--- src/rtl/game_pkg.sv ---
// Shared types and defaults for the game board datapath.
package game_pkg;

  typedef enum logic [1:0] {
    IDLE,
    LOAD,
    DUMP
  } state_t;

  typedef enum logic [1:0] {
    OP_HOLD,
    OP_CLEAR,
    OP_SHIFT,
    OP_ROTATE
  } board_op_t;

  localparam int unsigned DEFAULT_WIDTH = 16;
  localparam int unsigned DEFAULT_SW    = 9;
  localparam int unsigned SCORE_MAX     = (1 << DEFAULT_SW) - 1;

  function automatic logic [31:0] score_max(input int unsigned sw);
    return (32'd1 << sw) - 32'd1;
  endfunction

endpackage

--- src/rtl/game_board_reg.sv ---
// WIDTH-bit game board: clear, serial shift-in, rotate-left and a tap read port.
module game_board_reg
  import game_pkg::*;
#(
  parameter int unsigned WIDTH = DEFAULT_WIDTH,
  parameter int unsigned PW    = $clog2(WIDTH)
) (
  input  logic          clka,
  input  logic          rst_n,
  input  board_op_t     op,
  input  logic          data_in,
  input  logic [PW-1:0] tap_idx,
  output logic          tap,
  output logic          msb
);

  logic [WIDTH-1:0] board;

  always_ff @(posedge clka or negedge rst_n) begin
    if (!rst_n) begin
      board <= '0;
    end else begin
      case (op)
        OP_CLEAR:  board <= '0;
        OP_SHIFT:  board <= {board[WIDTH-2:0], data_in};
        OP_ROTATE: board <= {board[WIDTH-2:0], board[WIDTH-1]};
        default:   board <= board;
      endcase
    end
  end

  assign tap = board[tap_idx];
  assign msb = board[WIDTH-1];

endmodule

--- src/rtl/game_board_engine.sv ---
// Game board datapath: load, collision stepping, survival score and serial dump.
// Score counter is built only when GAME_SCORE_EN is defined.
module game_board_engine
  import game_pkg::*;
#(
  parameter int unsigned WIDTH = DEFAULT_WIDTH,
  parameter int unsigned PW    = $clog2(WIDTH),
  parameter int unsigned SW    = DEFAULT_SW
) (
  input  logic          clka,
  input  logic          rst_n,
  input  logic          load_data,
  input  logic          read_data,
  input  logic          writeout,
  input  logic          restart,
  input  logic          data_in,
  input  logic [PW-1:0] player_pos,
  output logic          data_out,
  output logic          out_valid,
  output logic          dump_done,
  output logic          busy,
  output logic          lose_sig,
  output logic [SW-1:0] score
);

  typedef enum logic [3:0] {
    ACT_NONE,
    ACT_RESTART,
    ACT_LOAD_START,
    ACT_LOAD_BIT,
    ACT_LOAD_LAST,
    ACT_LOAD_ABORT,
    ACT_DUMP_START,
    ACT_DUMP_BIT,
    ACT_DUMP_END,
    ACT_STEP_SAFE,
    ACT_STEP_LOSE
  } act_t;

  localparam logic [PW:0] CNT_ONE  = (PW+1)'(1);
  localparam logic [PW:0] CNT_LAST = (PW+1)'(WIDTH - 1);
  localparam logic [PW:0] CNT_FULL = (PW+1)'(WIDTH);

  state_t      state;
  logic [PW:0] bit_cnt;
  logic        wo_q;
  logic        wo_rise;
  logic        tap;
  logic        msb;
  act_t        act;
  board_op_t   op;

  assign wo_rise = writeout & ~wo_q;

  // One decoded action per cycle drives both the board operation and the FSM,
  // so the two can never disagree about what happens this cycle.
  always_comb begin
    act = ACT_NONE;
    if (restart) begin
      act = ACT_RESTART;
    end else begin
      case (state)
        IDLE: begin
          if (load_data)                  act = ACT_LOAD_START;
          else if (wo_rise)               act = ACT_DUMP_START;
          else if (read_data && !lose_sig) act = tap ? ACT_STEP_LOSE : ACT_STEP_SAFE;
        end
        LOAD: begin
          if (!load_data)               act = ACT_LOAD_ABORT;
          else if (bit_cnt == CNT_LAST) act = ACT_LOAD_LAST;
          else                          act = ACT_LOAD_BIT;
        end
        DUMP:    act = (bit_cnt == CNT_FULL) ? ACT_DUMP_END : ACT_DUMP_BIT;
        default: act = ACT_NONE;
      endcase
    end
  end

  always_comb begin
    op = OP_HOLD;
    case (act)
      ACT_RESTART:                                 op = OP_CLEAR;
      ACT_LOAD_START, ACT_LOAD_BIT, ACT_LOAD_LAST: op = OP_SHIFT;
      ACT_DUMP_START, ACT_DUMP_BIT, ACT_STEP_SAFE: op = OP_ROTATE;
      default:                                     op = OP_HOLD;
    endcase
  end

  game_board_reg #(
    .WIDTH (WIDTH),
    .PW    (PW)
  ) u_board (
    .clka    (clka),
    .rst_n   (rst_n),
    .op      (op),
    .data_in (data_in),
    .tap_idx (player_pos),
    .tap     (tap),
    .msb     (msb)
  );

  always_ff @(posedge clka or negedge rst_n) begin
    if (!rst_n) begin
      state     <= IDLE;
      bit_cnt   <= '0;
      wo_q      <= 1'b0;
      lose_sig  <= 1'b0;
      out_valid <= 1'b0;
      data_out  <= 1'b0;
      dump_done <= 1'b0;
      busy      <= 1'b0;
    end else begin
      wo_q      <= writeout;
      dump_done <= 1'b0;
      case (act)
        ACT_RESTART: begin
          state     <= IDLE;
          bit_cnt   <= '0;
          lose_sig  <= 1'b0;
          out_valid <= 1'b0;
          data_out  <= 1'b0;
          busy      <= 1'b0;
        end
        ACT_LOAD_START: begin
          state   <= LOAD;
          bit_cnt <= CNT_ONE;
          busy    <= 1'b1;
        end
        ACT_LOAD_BIT: bit_cnt <= bit_cnt + 1'b1;
        ACT_LOAD_LAST: begin
          state   <= IDLE;
          bit_cnt <= bit_cnt + 1'b1;
          busy    <= 1'b0;
        end
        ACT_LOAD_ABORT: begin
          state <= IDLE;
          busy  <= 1'b0;
        end
        ACT_DUMP_START: begin
          state     <= DUMP;
          bit_cnt   <= CNT_ONE;
          busy      <= 1'b1;
          out_valid <= 1'b1;
          data_out  <= msb;
        end
        ACT_DUMP_BIT: begin
          bit_cnt  <= bit_cnt + 1'b1;
          data_out <= msb;
        end
        ACT_DUMP_END: begin
          state     <= IDLE;
          bit_cnt   <= '0;
          busy      <= 1'b0;
          out_valid <= 1'b0;
          data_out  <= 1'b0;
          dump_done <= 1'b1;
        end
        ACT_STEP_LOSE: lose_sig <= 1'b1;
        default: ;
      endcase
    end
  end

`ifdef GAME_SCORE_EN
  localparam logic [SW-1:0] SCORE_TOP = SW'(score_max(SW));

  logic [SW-1:0] score_q;

  always_ff @(posedge clka or negedge rst_n) begin
    if (!rst_n) begin
      score_q <= '0;
    end else if (act == ACT_RESTART) begin
      score_q <= '0;
    end else if (act == ACT_STEP_SAFE && score_q != SCORE_TOP) begin
      score_q <= score_q + 1'b1;
    end
  end

  assign score = score_q;
`else
  assign score = '0;
`endif

endmodule

--- config.mk ---
export PLATFORM = ihp-sg13g2
export DESIGN_NAME = game_board_engine
export DESIGN_NICKNAME = d
export VERILOG_FILES = /design/src/rtl/game_pkg.sv /design/src/rtl/game_board_reg.sv /design/src/rtl/game_board_engine.sv
export SDC_FILE = /design/constraint.sdc
export NUM_CORES = 1
export LEC_CHECK = 0
export ABC_AREA = 1
export BUFFER_PORTS_ARGS = -buffer_cell sg13g2_buf_2
export CELL_PAD_IN_SITES_DETAIL_PLACEMENT = 1
export CELL_PAD_IN_SITES_GLOBAL_PLACEMENT = 1
export CORE_MARGIN = 20
export CORE_UTILIZATION = 40
export DETAILED_ROUTE_END_ITERATION = 8
export PLACE_DENSITY = 0.71
export SLEW_MARGIN = 20
export SYNTH_ARGS = -nofsm -noshare
export SYNTH_HDL_FRONTEND = slang
export SYNTH_SLANG_ARGS = --single-unit
--- constraint.sdc ---
create_clock -name clka -period 3 [get_ports clka]
set_clock_uncertainty 0.1 [all_clocks]
set_input_delay 0.6 -clock clka [delete_from_list [all_inputs] [get_ports clka]]
set_output_delay 0.6 -clock clka [all_outputs]
set_load 0.02 [all_outputs]
==> key figures, run 1 <==
Floorplan
  – Tap cells: 0
  – DIE AREA: 16700 µm²
  – # IOs: 25
  – Die W: 129 µm
  – Num rows: 22
  – Initial cell density of the core: 0.433
  – Die Y: around 130 µm
  – Core box area: 7380 µm²

Hold path
  – Hold wc startpoint: u_board.board[15]
  – Worst hold stages: 2
  – Hold Crit Endpoint: u_board.board[15]
  – Hold Crit Class: flop to flop

Synthesis
  – Post-Synthesis Cells: 240
  – FF+latch count, synth: 29
  – Synth warn: 1
  – Post-synth top area cell: dfrbpq_1
  – Top post-synthesis cells by area: dfrbpq_1 44%, nand2_1 13%, nand3_1 7.1%
  – Top cell type's share of synthesized area: 0.444
  – Post-synth cell types: 22
  – Cell Area, Synth: between 3000 and 4000 µm²
  – Syn_area_per_cell: about 13 µm²
  – Main synth FF type: dfrbpq_1
  – Seq/Total Area, Yosys: 0.444

Clock tree
  – CTS root buf: buf_4
  – Clock transition at path regs: around 0.04 ns
  – Htree depth: 3
  – Num CTS Buffers: 9
  – # hold bufs at CTS: 0
  – Clock Latency Late Sink: 0.23 ns
  – Resized cells post-CTS: 0
  – Clock Sink Count: 29
  – CTS tree: built
  – CTS Buffer Depth: 2
  – Post-CTS Setup Inserts: 0

Power and ir drop
  – Worst VDD drop: 0.00240 V
  – Power Dens Cells: ~350 nW/µm²
  – P_leak: roughly 230 nW

Layout
  – Design area: 3500 µm²
  – Most frequent cells in the layout: 56 x nand2_1, 33 x inv_1, 29 x dfrbpq_1
  – Ant. Diodes: 0
  – Area grow syn2layout: 9.53%
  – Fillers: 563
  – Most common cell after layout, fill and taps aside: nand2_1
  – Share of cells above drive strength 1: 0.176
  – Nets@finish: between 200 and 300
  – Finished Core Util: 0.474

STA
  – Final Hold Vio Count: 0
  – Maximum operating frequency: approximately 460 MHz
  – Crit share post-route: 0.719
  – Slew Viols, Final: 0
  – Final Setup Violations: 0
  – Worst-Margin Slew: around 0.24 ns
  – Post-route setup TNS: 0 ns
  – Fin crit period: 2.16 ns
  – RSZ-0062 raised after global routing: no
  – Worst rel slew slack: 0.904
  – Max-fanout violation count: 0

Worst setup path
  – R2R Path Start: bit_cnt[0]
  – Worst Path Arrival: 2.16 ns
  – FF-to-FF End: u_board.board[5]
  – WP data required: 3.00 ns
  – Flop2flop setup slack: 1.03 ns
  – Crit-path max FO: 8
  – Crit path launch type: input pin
  – CP Class: input pin to flop
  – Worst R2R Path Depth: 11
  – CP endpoint kind: flop

Drt
  – Residual DRC: 0
  – Post-route ant nets: 0
  – Avg WL per Cell: 22.5 µm
  – Initial DRC Count: 57
  – Detailed Routing Iterations Pass 1: 4
  – Drt via density: approximately 5.7
  – Via count: 1558
  – Routed WL: 6.13 mm

Placement
  – Dpl hpwl: around 4.8 mm
  – I/O Buffers: 15
  – Placed Area: between 3000 and 4000 µm²
  – Routability Congestion: between 0.5 and 0.6

Flow run
  – Max cap viols: 0

Global routing
  – First-pass GRT wire length: around 10 mm
  – Initial antenna violation count: 0
  – Largest net degree at the start of global routing: 9
  – Overall Global Routing Usage: 0.0550
  – Number of global-route vias before repair: between 1500 and 2000
  – Gr ovfl total: 0

Outcome
  – Status: complete, no violations
how the worst max path moves through the flow:
stage                              from                to  slack [ns]  depth (start not counted)
after detailed placement  player_pos[2]  u_board.board[3]        0.63                         14
after global routing      player_pos[2]  u_board.board[6]        0.70                         15
after global placement    player_pos[2]  u_board.board[8]        0.61                         15
after floorplan           player_pos[2]  u_board.board[5]        1.07                         14
final                     player_pos[2]  u_board.board[5]        0.84                         15
after CTS                 player_pos[2]  u_board.board[5]        0.85                         14
routing by layer:
layer / vias to the layer above / wire length (µm) / GRT usage
Metal1: 843 / - / -
Metal2: 708 / 3050 / 0.122
Metal3: 7 / 3050 / 0.0999
Metal4: 0 / 34 / 0
Metal5: - / 0 / 0
synthesized netlist by cell type (3+ instances only):
cell type  instances
nand3_1           25
nand4_1           18
dfrbpq_1          29
inv_2              3
nor2b_1            3
nand2_1           56
buf_1             10
nor2_1            12
o21ai_1            6
buf_2              3
nand2b_1          10
a21oi_2            4
nand2_2           12
a21oi_1            8
inv_1             30
cell type report:
| type | count | area (µm²) | area share |
|---|---|---|---|
| clock buffer | 9 | 131 | 0.0373 |
| clock inverter | 3 | 16.3 | 0.00466 |
| inverter | 33 | 185 | 0.0528 |
| multi-input combinational | 163 | 1460 | 0.417 |
| sequential | 29 | 1420 | 0.406 |
| tie | 9 | 65.3 | 0.0187 |
| timing repair buffer | 27 | 223 | 0.0637 |
power breakdown:
group / internal (mW) / total (mW) / switching [mW]
sequential: 0.640 / 0.686 / 0.0457
combinational: 0.106 / 0.315 / 0.209
clock: 0.112 / 0.213 / 0.101
total: 0.858 / 1.21 / 0.355
worst max-delay path, stage by stage:
cell	delay (ns)
buf_2	0.06
buf_1	0.15
inv_2	0.07
nand2b_1	0.05
nand3_1	0.08
nand3_1	0.06
nand3_1	0.09
nand3_1	0.07
nand2_1	0.14
nor3_1	0.22
a21oi_2	0.10
nand2_2	0.11
buf_1	0.25
nand2_2	0.08
nand2_1	0.05
flip-flops by register name, summed over array words and instances (netlist names):
register,cells
u_board.board,16
bit_cnt,5
state,2
busy,1
data_out,1
dump_done,1
lose_sig,1
out_valid,1
wo_q,1
through the flow:
stage	cells	hold slack, ns	setup WS (ns)	power [mW]
6_report	273	0.198	0.842	1.21
5_1_grt	273	0.225	0.699	1.29
4_1_cts	273	0.199	0.849	1.22
3_5_place_dp	261	0.188	0.629	1.01
3_3_place_gp	261	0.188	0.609	1.00
2_1_floorplan	248	0.172	1.07	0.933
cell families after synthesis:
group	share of synthesized area
AOI/OAI and AO/OA	0.0579
buffers and inverters	0.0965
DFF	0.444
other	0.00227
and+or+nand+nor	0.399
Note: power is estimated with default switching activity, not from simulation.
==> inputs of run 2 (changes only) <==
- clock period: 3 -> 2.19 ns (I/O delays scaled with it)
==> key figures, run 2 (same netlist as run 1, synthesis figures left out) <==
Outcome
  – Status: complete, no violations

Global routing
  – Gr ovfl total: 0 (unchanged)
  – Largest net degree at the start of global routing: 9 (unchanged)
  – Overall Global Routing Usage: 0.0588 (+0.00379)
  – Number of global-route vias before repair: 1780 (+3.3%)
  – Initial antenna violation count: 0 (unchanged)
  – First-pass GRT wire length: 10.6 mm (+7.8%)

Floorplan
  – Core box area: 7380 µm² (unchanged)
  – Die Y: 129 µm (unchanged)
  – Die W: 129 µm (unchanged)
  – Tap cells: 0 (unchanged)
  – DIE AREA: 16700 µm² (unchanged)
  – Num rows: 22 (unchanged)
  – # IOs: 25 (unchanged)
  – Initial cell density of the core: 0.433 (unchanged)

STA
  – Crit share post-route: 0.831
  – Worst-Margin Slew: 0.256 ns (+0.0147 ns)
  – Fin crit period: around 1.8 ns
  – Max-fanout violation count: 0 (unchanged)
  – Final Hold Vio Count: 0 (unchanged)
  – Maximum operating frequency: 549 MHz
  – Slew Viols, Final: 0 (unchanged)
  – RSZ-0062 raised after global routing: no
  – Post-route setup TNS: 0 ns (unchanged)
  – Worst rel slew slack: 0.898 (-0.00586)
  – Final Setup Violations: 0 (unchanged)

Drt
  – Initial DRC Count: 79 (+39%)
  – Via count: 1568 (+0.64%)
  – Avg WL per Cell: 23.2 µm (+3.1%)
  – Routed WL: 6.35 mm (+3.5%)
  – Detailed Routing Iterations Pass 1: 4 (unchanged)
  – Post-route ant nets: 0 (unchanged)
  – Drt via density: 5.72 (+0.27%)
  – Residual DRC: 0 (unchanged)

Clock tree
  – CTS tree: built
  – CTS Buffer Depth: 2 (unchanged)
  – Clock transition at path regs: 0.04 ns (about the same)
  – # hold bufs at CTS: 0 (unchanged)
  – Num CTS Buffers: 9 (unchanged)
  – Resized cells post-CTS: 0 (unchanged)
  – Clock Latency Late Sink: 0.23 ns (about the same)
  – Post-CTS Setup Inserts: 0 (unchanged)
  – CTS root buf: buf_4
  – Clock Sink Count: 29 (unchanged)
  – Htree depth: 3 (unchanged)

Layout
  – Fillers: 563 (unchanged)
  – Cell Count, Final, Fillers Out: 274 (+0.37%)
  – Finished Core Util: 0.475 (+0.00123)
  – Biggest regs: u_board.board: 16 flops, bit_cnt: 5 flops, state: 2 flops
  – Largest Register: u_board.board
  – Nets@finish: 284 (+0.35%)
  – Share of cells above drive strength 1: 0.179 (+0.00301)
  – Area occupied by multi-input gates: 1460 µm² (unchanged)
  – Max reg flops: 16 (unchanged)
  – Area grow syn2layout: 9.82%
  – Register area: 1420 µm² (unchanged)
  – Ant. Diodes: 0 (unchanged)
  – Most frequent cells in the layout: 56 x nand2_1, 33 x inv_1, 29 x dfrbpq_1
  – Most common cell after layout, fill and taps aside: nand2_1

Placement
  – Placed insts: 262 (+0.38%)
  – Dpl hpwl: 4.92 mm (+3.1%)
  – Routability Congestion: 0.526 (about the same)
  – I/O Buffers: 15 (unchanged)

Worst setup path
  – Critical Path End: bit_cnt[1]
  – Worst Path Arrival: 1.83 ns (-0.33 ns)
  – CP endpoint kind: flop
  – Crit path launch type: input pin
  – Flop2flop setup slack: 0.41 ns (-0.62 ns)
  – R2R Path Start: bit_cnt[0]
  – CP Class: input pin to flop
  – WP data required: 2.20 ns (-0.80 ns)
  – Worst Setup SP: player_pos[2]
  – Crit-path max FO: 8 (unchanged)
  – FF-to-FF End: bit_cnt[1]
  – Worst R2R Path Depth: 14 (+3)

Power and ir drop
  – Part of the power in combinational logic: 0.266 (+0.007)
  – Worst VDD drop: 0.00472 V (+97%)
  – Int Power: 1.18 mW (+38%)
  – Switching share of power: 0.296 (+0.00284)
  – Flop pwr share: 0.561 (-0.004)
  – Psw: 0.496 mW (+39%)
  – P_leak: 226 nW (+0.43%)
  – Tot Pwr: 1.68 mW (+38%)
  – Power Dens Cells: 478 nW/µm² (+38%)
  – Clk pwr share: 0.173 (-0.003)

Hold path
  – Hold Crit Class: flop to flop
  – Hold wc startpoint: u_board.board[15]

Flow run
  – Max cap viols: 0 (unchanged)
[run 2: cell count changes in the layout (fill, tap and decap cells not counted), sizes merged]
cell / change
buf: +1
[run 2: worst max-delay path, stage by stage]
cell and delay (ns):
buf_2 0.09, buf_1 0.10, inv_2 0.05, nand2_1 0.04, nand3_1 0.08, nand3_1 0.06
nand3_1 0.10, nand2_1 0.09, nor2b_1 0.06, nor2b_2 0.11, nand2_2 0.09, nand2_1 0.04
nand2_1 0.16, inv_1 0.15, nand3_1 0.11, nand2_1 0.05
[run 2: area by class of cell]
type                            instances  area share
Clock buffer                            9      0.0372
Sequential cell                        29       0.405
Multi-Input combinational cell        163       0.416
Timing Repair Buffer                   28      0.0661
Inverter                               33      0.0527
Tie cell                                9      0.0186
Clock inverter                          3     0.00465
[run 2: layer usage]
| layer | vias to the layer above | routed length, µm | track usage |
|---|---|---|---|
| Metal5 | - | 0 | 0 |
| Metal4 | 0 | 41 | 0 |
| Metal3 | 13 | 3060 | 0.0968 |
| Metal2 | 708 | 3240 | 0.144 |
| Metal1 | 847 | - | - |
[run 2: power by group through the flow]
stage	registers [mW]	clock network, mW	logic [mW]
after global routing	0.953	0.323	0.508
after detailed placement	0.949	0	0.445
final	0.941	0.291	0.445
after floorplan	0.937	0	0.340
after global placement	0.948	0	0.442
after CTS	0.942	0.297	0.450
[run 2: worst min-delay path by stage]
stage / to / slack, ns / cells past startpoint
finish: u_board.board[15] / 0.20 / 2
global route: wo_q / 0.18 / 1
CTS: wo_q / 0.20 / 1
detailed placement: u_board.board[15] / 0.19 / 2
global placement: u_board.board[15] / 0.19 / 2
floorplan: u_board.board[15] / 0.17 / 2
[run 2: stage by stage]
stage	hold WS (ns)	worst slack [ns]	cell area, µm²
4_1_cts	0.196	0.377	3510
3_3_place_gp	0.188	0.145	3360
2_1_floorplan	0.172	0.426	3260
6_report	0.202	0.370	3510
5_1_grt	0.182	0.194	3510
3_5_place_dp	0.192	0.142	3360
==> inputs of run 3 (changes only) <==
- clock period: 2.19 -> 1.7 ns (I/O delays scaled with it)
==> key figures, run 3 (same netlist as run 1, synthesis figures left out) <==
Outcome
  – Status: finished, violations left
  – Failing checks: negative setup slack

Placement
  – Placed insts: 286 (+9.2%)
  – I/O Buffers: 15 (unchanged)
  – Routability Congestion: 0.523 (-0.55%)
  – DP Worst Slack: -0.139 ns (-0.281 ns)
  – Placed Area: 3580 µm² (+6.3%)
  – Dpl hpwl: 5.28 mm (+7.2%)

Layout
  – Biggest regs: u_board.board: 16 flops, bit_cnt: 5 flops, state: 2 flops
  – Largest Register: u_board.board
  – Finished Core Util: 0.546 (+0.0703)
  – Ant. Diodes: 0 (unchanged)
  – Area grow syn2layout: 26.0%
  – Nets@finish: 320 (+13%)
  – Design area: 4030 µm² (+15%)
  – Max reg flops: 16 (unchanged)
  – Cell Count, Final, Fillers Out: 310 (+13%)
  – Share of cells above drive strength 1: 0.303 (+0.124)
  – Most frequent cells in the layout: 36 x nand2_1, 36 x buf_1, 32 x nand2_2

Floorplan
  – Initial cell density of the core: 0.433 (unchanged)
  – # IOs: 25 (unchanged)
  – DIE AREA: 16700 µm² (unchanged)
  – Die Y: 129 µm (unchanged)
  – Die W: 129 µm (unchanged)
  – Core box area: 7380 µm² (unchanged)
  – Num rows: 22 (unchanged)
  – Tap cells: 0 (unchanged)

STA
  – Final Hold Vio Count: 0 (unchanged)
  – RSZ-0062 raised after global routing: yes
  – Worst hold slack: 0.117 ns (-0.0853 ns)
  – Final Setup Violations: 1 (+1)
  – Worst-Margin Slew: 0.254 ns (-0.00228 ns)
  – Max-fanout violation count: 0 (unchanged)
  – Final worst setup slack: -0.0116 ns (-0.382 ns)
  – Post-route setup TNS: -0.0116 ns (-0.0116 ns)
  – Crit share post-route: 1.01
  – Slew Viols, Final: 0 (unchanged)
  – Worst rel slew slack: 0.899 (+0.000908)
  – Maximum operating frequency: 584 MHz
  – Fin crit period: 1.71 ns

Clock tree
  – Num CTS Buffers: 9 (unchanged)
  – Clock transition at path regs: 0.04 ns (about the same)
  – Htree depth: 3 (unchanged)
  – CTS root buf: buf_4
  – Clock Latency Late Sink: 0.22 ns (about the same)
  – # hold bufs at CTS: 0 (unchanged)
  – CTS tree: built
  – Clock Sink Count: 29 (unchanged)
  – CTS Buffer Depth: 2 (unchanged)

Flow run
  – Max cap viols: 0 (unchanged)

Worst setup path
  – Worst Path Arrival: 1.71 ns (-0.12 ns)
  – Crit path launch type: flop
  – Slowest CP cell: dfrbpq_1
  – Family with the most delay on the worst path: simple AND/OR/NAND/NOR gates
  – CP Class: flop to flop
  – CP max stage delay: 0.21 ns (+0.05 ns)
  – CP endpoint kind: flop
  – WP data required: 1.70 ns (-0.50 ns)
  – Worst path buffer plus inverter count: 2 (-2)
  – Critical path cell sequence: nand3_1 -> nor3_2 -> nand2b_1 -> nand2_1 -> a21oi_2 -> inv_2 -> nand3_1 -> nand2_1 -> a21oi_2 -> buf_2 -> nand4_1 -> nand2_2
  – Crit-path max FO: 4 (-4)

Power and ir drop
  – Psw: 0.732 mW (+48%)
  – Worst VDD drop: 0.00590 V (+25%)
  – Tot Pwr: 2.45 mW (+46%)
  – Int Power: 1.72 mW (+46%)
  – Switching share of power: 0.298 (+0.00249)
  – Power Dens Cells: 609 nW/µm² (+27%)
  – Clk pwr share: 0.151 (-0.022)
  – Flop pwr share: 0.494 (-0.067)
  – Part of the power in combinational logic: 0.356 (+0.090)
  – P_leak: 197 nW (-13%)

Drt
  – Drt via density: 5.52 (-3.5%)
  – Metal2 wire length: 3.74 mm (+15%)
  – Initial DRC Count: 50 (-37%)
  – Metal4 Wirelength: 196 µm (+380%)
  – Detailed Routing Iterations Pass 1: 4 (unchanged)
  – Residual DRC: 0 (unchanged)
  – Post-route ant nets: 0 (unchanged)
  – Via count: 1712 (+9.2%)
  – Metal3 Wirelength: 3.19 mm (+4.1%)
  – Avg WL per Cell: 23.0 µm (-0.80%)
  – Routed WL: 7.12 mm (+12%)

Global routing
  – Number of global-route vias before repair: 1891 (+6.2%)
  – Overall Global Routing Usage: 0.0611 (+0.00224)
  – Largest net degree at the start of global routing: 9 (unchanged)
  – First-pass GRT wire length: 11.1 mm (+4.9%)
  – Gr ovfl total: 0 (unchanged)
  – Initial antenna violation count: 0 (unchanged)

Hold path
  – Hold Crit Class: input pin to flop
[run 3: power groups by stage]
stage                     combinational, mW  clock (mW)  sequential [mW]
final                                 0.872       0.370             1.21
after global routing                  0.957       0.410             1.23
after CTS                             0.694       0.377             1.21
after detailed placement              0.673           0             1.22
after global placement                0.665           0             1.22
after floorplan                       0.439           0             1.21
[run 3: area by class of cell]
cell class | count | area (µm²)
clock buffers | 9 | 131
flip-flops and latches | 29 | 1420
tie cells | 9 | 65.3
clock inverters | 3 | 16.3
inverters | 33 | 191
fillers | 545 | 3350
repair buffers | 64 | 631
multi-input cells | 163 | 1570
[run 3: path summary, 6_finish.rpt]
check                                   from           endpoint  slack, ns  cells after the start
min reg2reg                u_board.board[15]  u_board.board[15]       0.20                      2
min                                 writeout               wo_q       0.12                      1
max reg2reg                       bit_cnt[2]   u_board.board[2]      -0.01                     12
min in group asynchronous              rst_n  u_board.board[13]       0.24                      1
max                               bit_cnt[2]   u_board.board[2]      -0.01                     12
max in group asynchronous              rst_n           state[0]       0.94                      2
[run 3: repair_timing]
action | CTS | global route
pin swaps | 4 | 19
resized for setup | 6 | 37
setup buffers | 2 | 11
setup endpoints to repair | 24 | 26
gates cloned | 0 | 0
endpoints found under the hold margin | 0 | 0
[run 3: layer usage]
| layer | share of wire | global-route usage |
|---|---|---|
| Metal2 | 0.52 | 0.146 |
| Metal3 | 0.45 | 0.103 |
| Metal4 | 0.028 | 0 |
| Metal5 | 0 | 0 |
